===== src/rtl/wb_router_pkg.sv =====
// Shared types and constants for the wishbone bus router and its watchdog.
package wb_router_pkg;

   typedef enum logic [1:0] {
      IDLE = 2'd0,
      BUSY = 2'd1,
      RESP = 2'd2
   } state_e;

   localparam int DATA_W          = 32;
   localparam int DEFAULT_TIMEOUT = 15;

endpackage


===== src/rtl/wb_watchdog.sv =====
// Per-transaction BUSY watchdog plus a saturating count of forced completions.
module wb_watchdog
   import wb_router_pkg::*;
#(
   parameter int TIMEOUT = DEFAULT_TIMEOUT
) (
   input  logic       clk,
   input  logic       rst,
   input  logic       busy_i,
   input  logic       ack_i,
   input  logic       abort_i,
   output logic       timeout_o,
   output logic [7:0] timeout_cnt_o
);

   localparam logic [7:0] WD_LAST = 8'(TIMEOUT - 1);

   logic [7:0] wd_q;
   logic [7:0] wd_d;
   logic [7:0] cnt_q;
   logic [7:0] cnt_d;

   // Ack and abort both outrank expiry, so neither lets the count move.
   always_comb begin
      wd_d      = 8'd0;
      cnt_d     = cnt_q;
      timeout_o = 1'b0;
      if (busy_i) begin
         wd_d      = wd_q + 8'd1;
         timeout_o = (wd_q == WD_LAST) && !ack_i && !abort_i;
      end else begin
         wd_d      = 8'd0;
      end
      if (timeout_o && (cnt_q != 8'hFF)) begin
         cnt_d = cnt_q + 8'd1;
      end else begin
         cnt_d = cnt_q;
      end
   end

   always_ff @(posedge clk) begin
      if (rst) begin
         wd_q  <= 8'd0;
         cnt_q <= 8'd0;
      end else begin
         wd_q  <= wd_d;
         cnt_q <= cnt_d;
      end
   end

   assign timeout_cnt_o = cnt_q;

endmodule


===== src/rtl/wb_bus_router.sv =====
// Registered one-requester to NSLAVES-target wishbone router with unmapped-slot
// responder and per-transaction timeout watchdog.
module wb_bus_router
   import wb_router_pkg::*;
#(
   parameter int                 NSLAVES      = 4,
   parameter int                 ADDR_W       = 7,
   parameter int                 SEL_W        = 3,
   parameter int                 TIMEOUT      = DEFAULT_TIMEOUT,
   parameter logic [DATA_W-1:0]  TIMEOUT_DATA = 32'hFFFF_FFFF
) (
   input  logic                      clk,
   input  logic                      rst,
   input  logic                      wb_stb_i,
   input  logic                      wb_cyc_i,
   input  logic                      wb_we_i,
   input  logic [ADDR_W-1:0]         wb_adr_i,
   input  logic [DATA_W-1:0]         wb_dat_i,
   output logic [DATA_W-1:0]         wb_dat_o,
   output logic                      wb_ack_o,
   output logic [NSLAVES-1:0]        s_wb_stb_o,
   output logic [NSLAVES-1:0]        s_wb_cyc_o,
   output logic                      s_wb_we_o,
   output logic [ADDR_W-SEL_W-1:0]   s_wb_adr_o,
   output logic [DATA_W-1:0]         s_wb_dat_o,
   input  logic [NSLAVES*DATA_W-1:0] s_wb_dat_i,
   input  logic [NSLAVES-1:0]        s_wb_ack_i,
   output logic [7:0]                timeout_cnt
);

   localparam logic [SEL_W:0] NS_LIM = (SEL_W + 1)'(NSLAVES);

   state_e                    state_q, state_d;
   logic [NSLAVES-1:0]        stb_q, stb_d;
   logic                      we_q, we_d;
   logic [ADDR_W-SEL_W-1:0]   adr_q, adr_d;
   logic [DATA_W-1:0]         wdat_q, wdat_d;
   logic [DATA_W-1:0]         dat_q, dat_d;
   logic                      ack_q, ack_d;

   logic [SEL_W-1:0]          slot_s;
   logic                      mapped_s;
   logic [NSLAVES-1:0]        dec_s;
   logic [DATA_W-1:0]         rd_s;
   logic                      sel_ack_s;
   logic                      expired_s;

   // The registered one-hot strobe doubles as the slot select for acks and read data.
   always_comb begin
      slot_s    = wb_adr_i[ADDR_W-1 -: SEL_W];
      mapped_s  = ({1'b0, slot_s} < NS_LIM);
      dec_s     = '0;
      rd_s      = '0;
      for (int i = 0; i < NSLAVES; i++) begin
         dec_s[i] = (slot_s == SEL_W'(i));
         if (stb_q[i]) begin
            rd_s = rd_s | s_wb_dat_i[DATA_W*i +: DATA_W];
         end else begin
            rd_s = rd_s;
         end
      end
      sel_ack_s = |(s_wb_ack_i & stb_q);
   end

   wb_watchdog #(
      .TIMEOUT (TIMEOUT)
   ) u_watchdog (
      .clk           (clk),
      .rst           (rst),
      .busy_i        (state_q == BUSY),
      .ack_i         (sel_ack_s),
      .abort_i       (!wb_cyc_i),
      .timeout_o     (expired_s),
      .timeout_cnt_o (timeout_cnt)
   );

   // Transaction FSM: abort outranks ack, ack outranks watchdog expiry.
   always_comb begin
      state_d = state_q;
      stb_d   = stb_q;
      we_d    = we_q;
      adr_d   = adr_q;
      wdat_d  = wdat_q;
      dat_d   = dat_q;
      ack_d   = 1'b0;
      case (state_q)
         IDLE: begin
            if (wb_stb_i && wb_cyc_i) begin
               we_d   = wb_we_i;
               adr_d  = wb_adr_i[ADDR_W-SEL_W-1:0];
               wdat_d = wb_dat_i;
               if (mapped_s) begin
                  state_d = BUSY;
                  stb_d   = dec_s;
               end else begin
                  state_d = RESP;
                  dat_d   = '0;
                  ack_d   = 1'b1;
               end
            end else begin
               state_d = IDLE;
            end
         end
         BUSY: begin
            if (!wb_cyc_i) begin
               state_d = IDLE;
               stb_d   = '0;
            end else if (sel_ack_s) begin
               state_d = RESP;
               stb_d   = '0;
               dat_d   = rd_s;
               ack_d   = 1'b1;
            end else if (expired_s) begin
               state_d = RESP;
               stb_d   = '0;
               dat_d   = TIMEOUT_DATA;
               ack_d   = 1'b1;
            end else begin
               state_d = BUSY;
            end
         end
         RESP: begin
            state_d = IDLE;
         end
         default: begin
            state_d = IDLE;
            stb_d   = '0;
         end
      endcase
   end

   always_ff @(posedge clk) begin
      if (rst) begin
         state_q <= IDLE;
         stb_q   <= '0;
         we_q    <= 1'b0;
         adr_q   <= '0;
         wdat_q  <= '0;
         dat_q   <= '0;
         ack_q   <= 1'b0;
      end else begin
         state_q <= state_d;
         stb_q   <= stb_d;
         we_q    <= we_d;
         adr_q   <= adr_d;
         wdat_q  <= wdat_d;
         dat_q   <= dat_d;
         ack_q   <= ack_d;
      end
   end

   assign wb_dat_o   = dat_q;
   assign wb_ack_o   = ack_q;
   assign s_wb_stb_o = stb_q;
   assign s_wb_cyc_o = stb_q;
   assign s_wb_we_o  = we_q;
   assign s_wb_adr_o = adr_q;
   assign s_wb_dat_o = wdat_q;

endmodule


===== config.mk =====
export PLATFORM = asap7
export DESIGN_NAME = wb_bus_router
export DESIGN_NICKNAME = d
export VERILOG_FILES = /design/src/rtl/wb_router_pkg.sv /design/src/rtl/wb_watchdog.sv /design/src/rtl/wb_bus_router.sv
export SDC_FILE = /design/constraint.sdc
export NUM_CORES = 1
export LEC_CHECK = 0
export BUFFER_PORTS_ARGS = -buffer_cell BUFx4_ASAP7_75t_R
export CORE_UTILIZATION = 49
export CORNER = BC
export CTS_CLUSTER_SIZE = 10
export DETAILED_ROUTE_END_ITERATION = 8
export PLACE_DENSITY = 0.83
export SYNTH_ARGS = -nofsm -noshare
export SYNTH_HDL_FRONTEND = slang
export SYNTH_SLANG_ARGS = --single-unit
export TNS_END_PERCENT = 1

===== constraint.sdc =====
# times in ps, capacitances in fF
create_clock -name clk -period 220 [get_ports clk]
set_clock_uncertainty 5 [all_clocks]
set_input_delay 22 -clock clk [delete_from_list [all_inputs] [get_ports clk]]
set_output_delay 22 -clock clk [all_outputs]
set_load 0.5 [all_outputs]

* Word-level counts from Yosys, hierarchy flattened
Index checks and enable logic that the tools add are counted.
Operators by class: add/sub/neg operators 2, $lt $le $gt $ge 1, equal/unequal tests 13, mux-type cells 29, bitwise operators 6, reduce and logical (&&, ||, !) cells 13
Operators with widths (number):
- $mux 32 | 9
- $or 32x32->32 | 3
- $pmux 32 s2 | 1
- $mux 4 | 5
- $add 8x1->8 const B | 2
- $pmux 4 s3 | 1
- $mux 2 | 5
- $eq 8x4->1 const B | 1
- $ne 2x2->1 const B | 4
- $ne 8x8->1 const B | 1
- $eq 3x2->1 const B | 2
- $mux 1 | 6
- $reduce_and 5->1 | 1
- $and 4x4->4 | 1
- $logic_and 1x1->1 | 4
- $ne 4x4->1 const B | 1
- $pmux 2 s2 | 1
- $reduce_and 4->1 | 1
- $reduce_or 4->1 | 1
- $eq 3x1->1 const B | 1
- $logic_not 3->1 | 1
- $lt 3x3->1 const B | 1
- $ne 3x3->1 const B | 1
- $eq 2x1->1 const B | 1
- other kinds (8) | 9
Word-level totals: register bits after elaboration 92, bits of input ports 176, logic and storage cells 73

* Depth between registers and ports, before layout
Gate-level depths: netlist of the first run.
word-level depth 10, depth in mapped cells 7

* Hierarchy
A second synthesis of the first run with hierarchy kept.
Second synthesis, totals: cell total of the unflattened synthesis 566, area, all modules 72.608 um^2
Modules (own cells, without submodules):
- wb_bus_router | instances 1, cells each 479, area an instance 61.323 um^2, seq. area each 21.870 um^2
- wb_watchdog | instances 1, cells each 87, area an instance 11.285 um^2, seq. area each 4.666 um^2

* Least setup slack after synthesis of the first run
Ideal clock, no wire load.
path kind register to register, from register u_watchdog.wd_q[0], to register dat_q[30] (netlist: wb_dat_o[30]), arrival 184.1 ps, data required time 199.8 ps, path slack 15.8 ps, cell stages (with the launch flop) 7, buffers on the path 1, clock period less this slack 204.2 ps, path through DFFHQNx1 > AND4x1 > AND4x2 > OA31x2 > NOR2x2 > BUFx12f > OAI21x1
On the way: word-level cells in the longest chain between the ends 6
RTL lines:
- start, declared | line wb_watchdog.sv:18 | logic [7:0] wd_q;
- start signal, assigned | line wb_watchdog.sv:46 | wd_q <= wd_d;
- $eq 8x4->1 | line wb_watchdog.sv:30 | timeout_o = (wd_q == WD_LAST) && !ack_i && !abort_i;
- $logic_and 1x1->1 (2 in series) | line wb_watchdog.sv:30
- $mux 1 | line wb_watchdog.sv:28 | if (busy_i) begin
- $ne 3x3->1 (no line)
- $reduce_and 5->1 (no line)
- end signal, assigned | line wb_bus_router.sv:147 | dat_q <= dat_d;
- end, declared | line wb_bus_router.sv:38 | logic [DATA_W-1:0] dat_q, dat_d;
No other way between the ends. A chain may end at the register's enable or synchronous reset.

* Worst setup path after layout of the first run
from register u_watchdog.wd_q[6], to register dat_q[7] (netlist: wb_dat_o[7])
Same word-level chain as after synthesis.

==> impl_metrics.yaml, run 1 <==
worst_setup_path:
  cp.required_ps: 263
  endpoint: "wb_dat_o[7]"
  critPathArrivalTime_ps: 250
  reg2reg_setup_slack_ps: 13
  rr_worst_depth: 6
  path_class: "reg2reg"
  r2r_start: "u_watchdog.wd_q[6]"
  critPathCaptureType: "flip-flop"
  critical_path.startpoint: "u_watchdog.wd_q[6]"
  cp_max_fo: 33
  rr_endpoint: "wb_dat_o[7]"
  critPathLaunchType: "flip-flop"
clocking:
  clockBufferDepth: 2
  htreeDepth: 3
  clock_sinks: 91
  clk_latency_ps: 49
  ctsHoldBuffers: 40
  cts_made_buffers: 9
  root_buffer: "BUFx4"
  cts_tree: "done"
  cts.clk_slew.worst_paths_ps: 25
  cts_setup_buffers: 0
  cts_resized: 0
power_and_ir_drop:
  comb_power_share_pct: 22.4
  p_per_area_nw_per_um2: 13200
  p_leak_uw: 0.0685
  peakVddDrop_v: 0.00429
  p_switching_uw: 340
  power.internal_uw: 1030
  seqPwrFrac_pct: 47.7
  power_frac_clock_pct: 29.8
  netSwitchingFraction_pct: 24.8
floorplanning:
  fp-row-count: 44
  dieArea_sq_um: 201
  die_h_microns: 14.2
  core_area_sq_um: 144
  start_util_pct: 50.5
  pin_count: 262
  chipWidth_microns: 14.2
synth:
  synthCells: 570
  yosys.area.top_type: "DFFHQNx1"
  synth_xor_area_share_pct: 0.442
  synth_compound_area_share_pct: 37.5
  synth.yosys.seq_area_share_pct: 36.6
  synth_area_per_cell_sq_um: 0.127
  synth-adder-area-share_pct: 0
  ys_async_sr_fraction_pct: 0
  yosys.cell_types.count: 29
  synth_area_leaders: "DFFHQNx1 37%, OAI21x1 11%, OA211x2 6.9%, AO221x1 6.4%, AO22x1 6.1%"
  yosysTopAreaCellShare_pct: 36.6
  ys_seq_elements: 91
  yosys_warnings: 1
  synth-simple-area-share_pct: 13.7
  syn-cell-area_sq_um: 72.6
  synth_comb_area_leader: "compound AO/OA/AOI/OAI gates"
  synth_nets: 746
  ys.flop_type: "DFFHQNx1"
timing:
  setup_tns_ps: 0
  slew_viol_final: 0
  timing.fmax_ghz: 4.82
  fin_crit_sh_pct: 94.2
  holdWs_ps: 2.04
  finalCriticalPeriod_ps: 207
  tightestPinTransition_ps: 92.8
  finalSetupViolations: 0
  grt_setup_unrepaired: "no"
  slew_headroom_pct: 71.0
  hold_viol_final: 0
global_routing:
  grt_pass1_wl_mm: 3.21
  grt_util_all_layers_pct: 12.4
  use_m3_pct: 24.4
  grt_busiest_layer: "M2"
  use_m2_pct: 25.2
  m4_usage_pct: 6.89
  overflow: 0
  grt_pass1_vias: 6631
  grt_max_degree: 46
drt:
  drtIter0Drc: 269
  post_drt_wl_per_cell_microns: 2.18
  drcViolationCount: 0
  totalWireLength_mm: 2.04
  avgViaCountPerCell: 7.18
  drtPass1Iterations: 4
  ant_nets: 0
  dr_total_vias: 6743
final_layout:
  post-route-util_pct: 72.4
  diodes: 0
  area_growth_pct: 43.4
  drive_above_1_share_pct: 47.1
  final_nets: 1022
  final_common_cell: "BUFx4"
  fill_cells: 683
  layout_common_cells: "270 x BUFx4, 91 x DFFHQNx1, 87 x INVx1, 67 x OAI21x1, 46 x AO21x1"
place:
  dp_hpwl_mm: 1.61
  gp_congestion: 0.614
  portBuffers: 261
run_status:
  status: "completed"
job:
  drv_cap: 0
min_path:
  holdCritPathClass: "in2reg"
-- worst max-delay path, cell delays in order (launching register included) --
cell      delay (ps)
DFFHQNx1          45
AND4x1            24
AND4x2            32
OA31x2            26
BUFx3             32
OR4x1             24
OAI21x1            8
-- stage by stage --
stage	setup WS, ps	power [uW]	instance area (sq um)	instances
2_1_floorplan	15.8	813	72.6	570
3_3_place_gp	15.1	964	99.1	881
3_5_place_dp	10.4	967	99.1	881
4_1_cts	15.5	1370	104	937
5_1_grt	7.06	1400	104	939
6_report	12.7	1370	104	939
-- area by class of cell --
| class | instances | area, sq um | share of cell area [%] |
|---|---|---|---|
| multi-input combinational | 335 | 37.5 | 36.0 |
| timing repair buffer | 322 | 31.8 | 30.5 |
| sequential | 91 | 26.5 | 25.5 |
| inverter | 87 | 3.81 | 3.66 |
| tap | 88 | 2.57 | 2.47 |
| clock buffer | 11 | 1.47 | 1.42 |
| clock inverter | 5 | 0.394 | 0.378 |
-- cell families (layout without fill, tap and decap cells) --
| kind of cell | after synthesis | in the layout |
|---|---|---|
| AOI/OAI and AO/OA | 230 | 230 |
| buffers and inverters | 144 | 425 |
| and+or+nand+nor | 103 | 103 |
| DFF | 91 | 91 |
| xor gates and xnor gates | 2 | 2 |
-- worst min-delay path by stage --
stage	from	end	slack [ps]	depth (start not counted)
floorplan	wb_cyc_i	state_q[0]	16	1
global placement	wb_cyc_i	state_q[0]	36	2
detailed placement	wb_cyc_i	state_q[0]	36	2
CTS	wb_dat_i[5]	s_wb_dat_o[5]	3	3
global route	wb_dat_i[7]	s_wb_dat_o[7]	0.4	3
finish	wb_we_i	s_wb_we_o	2	3
-- flip-flops by register name, summed over array words and instances, names as in the netlist --
name,count
wb_dat_o,32
s_wb_dat_o,32
u_watchdog.timeout_cnt_o,8
u_watchdog.wd_q,8
s_wb_we_o,1
s_wb_adr_o,4
s_wb_cyc_o,4
state_q,2
-- cells in the mapped netlist, types with 3 or more instances --
cell type  instances
AO22x1            34
AO21x1            46
INVx1             87
AND4x1             4
BUFx2             54
NOR2x1            14
DFFHQNx1          91
OR3x1              6
OR4x1             37
OAI21x1           67
OA211x2           43
AND3x1            11
OR5x1              3
OR2x2              5
AO221x1           32
NAND2x1            8
AND2x2             8
AND5x1             5
BUFx12f            3
-- layer usage --
metal / part of all wire (%) / routed length [microns] / vias to the layer above
M7: 0 / 0 / -
M6: 0 / 0 / 0
M5: 5.4 / 111 / 0
M4: 17 / 346 / 130
M3: 47 / 952 / 623
M2: 31 / 633 / 3366
M1: - / - / 2624
-- power by group through the flow --
stage / Sequential (uW) / Clock, uW / Combinational, uW
6_report: 654 / 409 / 307
3_5_place_dp: 679 / 0 / 289
3_3_place_gp: 679 / 0 / 285
2_1_floorplan: 678 / 0 / 134
5_1_grt: 655 / 429 / 318
4_1_cts: 654 / 407 / 306
Note: power is estimated with default switching activity, not from simulation.
==> inputs of run 2 (changes only) <==
==> constraint.sdc (replaced) <==
# times in ps, capacitances in fF
create_clock -name clk -period 230 [get_ports clk]
set_clock_uncertainty 5 [all_clocks]
set_input_delay 23 -clock clk [delete_from_list [all_inputs] [get_ports clk]]
set_output_delay 23 -clock clk [all_outputs]
set_load 0.5 [all_outputs]
==> impl_metrics.yaml, run 2 (same netlist as run 1, synthesis figures left out) <==
run_status:
  status: "completed"
timing:
  finalCriticalPeriod_ps: 222
  hold_viol_final: 0
  setup_tns_ps: 0
  tightestPinTransition_ps: 93.0
  slew_viol_final: 0
  finalSetupViolations: 0
  fin_crit_sh_pct: 96.7
  slew_headroom_pct: 70.9
  timing.fmax_ghz: 4.49
  holdWs_ps: 3.31
  grt_setup_unrepaired: "no"
clocking:
  root_buffer: "BUFx4"
  clockBufferDepth: 2
  cts.clk_slew.worst_paths_ps: 23
  cts_tree: "done"
  clock_sinks: 91
  cts_made_buffers: 9
  clk_latency_ps: 50
  cts_setup_buffers: 0
  htreeDepth: 3
global_routing:
  grt_util_all_layers_pct: 12.4
  grt_pass1_wl_mm: 3.21
  overflow: 0
  grt_pass1_vias: 6623
  grt_max_degree: 46
worst_setup_path:
  worstPathCellList: "AND4x1 -> AND4x2 -> OA31x2 -> NOR2x2 -> BUFx6f -> OAI21x1"
  cp.required_ps: 262
  critPathMaxStageDelay_ps: 47
  path_class: "reg2reg"
  cp_max_fo: 32
  critPathArrivalTime_ps: 254
  cpMaxStageDelayCell: "DFFHQNx1"
  critPathCaptureType: "flip-flop"
  critPathLaunchType: "flip-flop"
power_and_ir_drop:
  p_per_area_nw_per_um2: 12800
  peakVddDrop_v: 0.00480
  p_leak_uw: 0.0682
  power_uw: 1330
drt:
  drcViolationCount: 0
  drtPass1Iterations: 4
  dr_total_vias: 6892
  ant_nets: 0
  totalWireLength_mm: 2.07
  avgViaCountPerCell: 7.36
  post_drt_wl_per_cell_microns: 2.20
  drtIter0Drc: 301
final_layout:
  drive_above_1_share_pct: 47.0
  final_common_cell: "BUFx4"
  area_growth_pct: 43.1
  layout.cells.non_filler: 937
  diodes: 0
  layout_common_cells: "270 x BUFx4, 91 x DFFHQNx1, 87 x INVx1, 67 x OAI21x1, 46 x AO21x1"
  final_nets: 1020
place:
  portBuffers: 261
  dp_cells: 881
  dp_hpwl_mm: 1.60
  gp_congestion: 0.598
min_path:
  holdCritPathClass: "in2reg"
job:
  drv_cap: 0
floorplanning:
  start_util_pct: 50.5
  die_h_microns: 14.2
  pin_count: 262
  fp-row-count: 44
  chipWidth_microns: 14.2
  core_area_sq_um: 144
  dieArea_sq_um: 201
## run 2: worst paths after layout
kind                               startpoint                          end  slack, ps  cells past startpoint
setup / recovery           u_watchdog.wd_q[5]                 wb_dat_o[25]          8                      6
hold / removal                    wb_dat_i[1]                s_wb_dat_o[1]          3                      3
hold reg to reg   u_watchdog.timeout_cnt_o[7]  u_watchdog.timeout_cnt_o[7]         37                      1
setup reg to reg           u_watchdog.wd_q[5]                 wb_dat_o[25]          8                      6
## run 2: final cells by class
| cell class | count | area [sq um] |
|---|---|---|
| Inverter | 87 | 3.81 |
| Clock buffer | 11 | 1.47 |
| Timing Repair Buffer | 320 | 31.4 |
| Multi-Input combinational cell | 335 | 37.5 |
| Fill cell | 669 | 39.9 |
| Tap cell | 88 | 2.57 |
| Clock inverter | 5 | 0.510 |
| Sequential cell | 91 | 26.5 |
## run 2: metal layers
| metal | global-route usage [%] | up-vias | routed length, microns |
|---|---|---|---|
| M1 | - | 2620 | - |
| M2 | 25.1 | 3567 | 682 |
| M3 | 24.4 | 567 | 933 |
| M4 | 6.89 | 136 | 327 |
| M5 | 4.14 | 2 | 122 |
| M6 | 0 | 0 | 0 |
| M7 | 0 | - | 0 |
## run 2: worst max-delay path: cells and delay by family (launching register included)
family | cells | cell delay (ps)
flip-flops | 1 | 47
AO/OA/AOI/OAI | 2 | 48
AND/OR/NAND/NOR | 3 | 65
buffers and inverters | 1 | 20
## run 2: through the flow
step	worst slack, ps	instance area [sq um]	utilization (%)
after global routing	8.12	104	72.3
after floorplan	25.8	72.6	-
after CTS	20.6	104	72.3
after global placement	24.1	98.9	68.8
after detailed placement	19.4	98.9	68.8
final	7.51	104	72.3
## run 2: power breakdown
group | internal, uW | switching (uW) | total (uW)
logic | 191 | 103 | 293
registers | 619 | 6.71 | 625
clock network | 180 | 229 | 409
total | 989 | 338 | 1330
## run 2: timing repair
item | in CTS | in global routing
hold buffers | 40 | 0
hold endpoints to repair | 38 | 0
resized for setup | 0 | 0
==> inputs of run 3 (changes only) <==
--- a/config.mk
+++ b/config.mk
@@ -8,8 +8,10 @@
 export BUFFER_PORTS_ARGS = -buffer_cell BUFx4_ASAP7_75t_R
 export CORE_UTILIZATION = 49
 export CORNER = BC
+export CTS_CLUSTER_DIAMETER = 50
 export CTS_CLUSTER_SIZE = 10
 export DETAILED_ROUTE_END_ITERATION = 8
+export MAX_ROUTING_LAYER = M5
 export PLACE_DENSITY = 0.83
 export SYNTH_ARGS = -nofsm -noshare
 export SYNTH_HDL_FRONTEND = slang
==> impl_metrics.yaml, run 3 (same netlist as run 1, synthesis figures left out) <==
timing:
  hold_viol_final: 0
  grt_setup_unrepaired: "no"
  timing.fmax_ghz: 4.63
  tightestPinTransition_ps: 98.5
  fin_crit_sh_pct: 93.9
  finalCriticalPeriod_ps: 216
  slew_viol_final: 0
  slew_headroom_pct: 69.2
  setup_slack_ps: 14.0
  setup_tns_ps: 0
  finalSetupViolations: 0
global_routing:
  grt_util_all_layers_pct: 16.3
  grt_pass1_vias: 6652
  overflow: 0
  grt_max_degree: 46
  grt_pass1_wl_mm: 3.23
drt:
  totalWireLength_mm: 2.06
  dr_total_vias: 6733
  post_drt_wl_per_cell_microns: 2.20
  wl_m3_microns: 930
  drtPass1Iterations: 4
  drtIter0Drc: 288
  ant_nets: 0
  m2_length_microns: 695
  avgViaCountPerCell: 7.19
  wl_m4_microns: 298
  drcViolationCount: 0
worst_setup_path:
  cp.required_ps: 261
  critPathArrivalTime_ps: 247
  critPathCaptureType: "flip-flop"
  critPathLaunchType: "flip-flop"
  cp_max_fo: 32
  path_class: "reg2reg"
place:
  portBuffers: 261
  dp_hpwl_mm: 1.59
  gp_congestion: 0.657
  dp_cells: 881
  pre_cts_slack_ps: 17.2
final_layout:
  final_common_cell: "BUFx4"
  drive_above_1_share_pct: 47.0
  layout.cells.non_filler: 937
  fill_cells: 702
  final_nets: 1020
  area_growth_pct: 43.7
  layout_common_cells: "270 x BUFx4, 91 x DFFHQNx1, 87 x INVx1, 67 x OAI21x1, 46 x AO21x1"
  diodes: 0
  seq_area_sq_um: 26.5
  multi_input_area_sq_um: 37.5
min_path:
  holdCritPathClass: "in2reg"
clocking:
  cts_made_buffers: 9
  cts_tree: "done"
  htreeDepth: 3
  clock_sinks: 91
  root_buffer: "BUFx4"
  clk_latency_ps: 48
  cts_setup_buffers: 0
  cts_resized: 0
  cts.clk_slew.worst_paths_ps: 22
  clockBufferDepth: 2
floorplanning:
  fp-row-count: 44
  chipWidth_microns: 14.2
  start_util_pct: 50.5
  die_h_microns: 14.2
  dieArea_sq_um: 201
  pin_count: 262
  core_area_sq_um: 144
run_status:
  status: "completed"
power_and_ir_drop:
  p_per_area_nw_per_um2: 13300
  peakVddDrop_v: 0.00614
  p_leak_uw: 0.0686
job:
  drv_cap: 0
[run 3: cell count changes in the layout (fill, tap and decap cells not counted)]
cell    before  now
BUFx24       1    2
INVx5        2    1
INVx6        2    0
INVx3        1    2
BUFx12       0    1
[run 3: stage by stage]
step / cell area [sq um] / util [%] / hold slack [ps] / total power, uW
detailed placement: 98.9 / 68.8 / 36.5 / 925
floorplan: 72.6 / - / 17.5 / 777
finish: 104 / 72.5 / 4.45 / 1390
CTS: 104 / 72.5 / 3.36 / 1390
global placement: 98.9 / 68.8 / 36.7 / 922
global route: 104 / 72.5 / 2.19 / 1420
[run 3: report_power, final]
group	internal, uW	switching, uW
Clock	257	216
Combinational	190	102
Sequential	619	6.61
Total	1070	325
[run 3: worst max-delay path, cell delays in order, from the launching register on]
cell,delay (ps)
DFFHQNx1,47
AND4x1,24
AND4x2,33
OA31x2,26
NOR2x2,8
BUFx6f,24
OAI21x1,19
[run 3: layer usage]
layer	share of wire, %	GRT usage, %	vias up
M5	6.4	4.58	0
M1	-	-	2620
M4	14	6.26	133
M6	0	-	0
M2	34	26.1	3422
M3	45	24.4	558
M7	0	-	-
[run 3: layout make-up]
cell class | instances | area share [%]
multi-input cells | 335 | 36.0
repair buffers | 320 | 30.2
flip-flops and latches | 91 | 25.5
inverters | 87 | 3.65
well taps | 88 | 2.46
clock buffers | 13 | 2.06
clock inverters | 3 | 0.238
[run 3: path summary, 6_finish.rpt]
check / cells past startpoint / endpoint / startpoint / slack (ps)
worst min register to register: 1 / u_watchdog.timeout_cnt_o[7] / u_watchdog.timeout_cnt_o[7] / 37
worst max register to register: 6 / wb_dat_o[0] / u_watchdog.wd_q[5] / 14
worst max-delay path: 6 / wb_dat_o[0] / u_watchdog.wd_q[5] / 14
worst min-delay path: 3 / s_wb_dat_o[2] / wb_dat_i[2] / 4
[run 3: what timing repair did]
action | 4_1_cts | 5_1_grt
hold endpoints to repair | 38 | 0
endpoints found under the setup margin | 0 | 0
hold buffers | 40 | 0
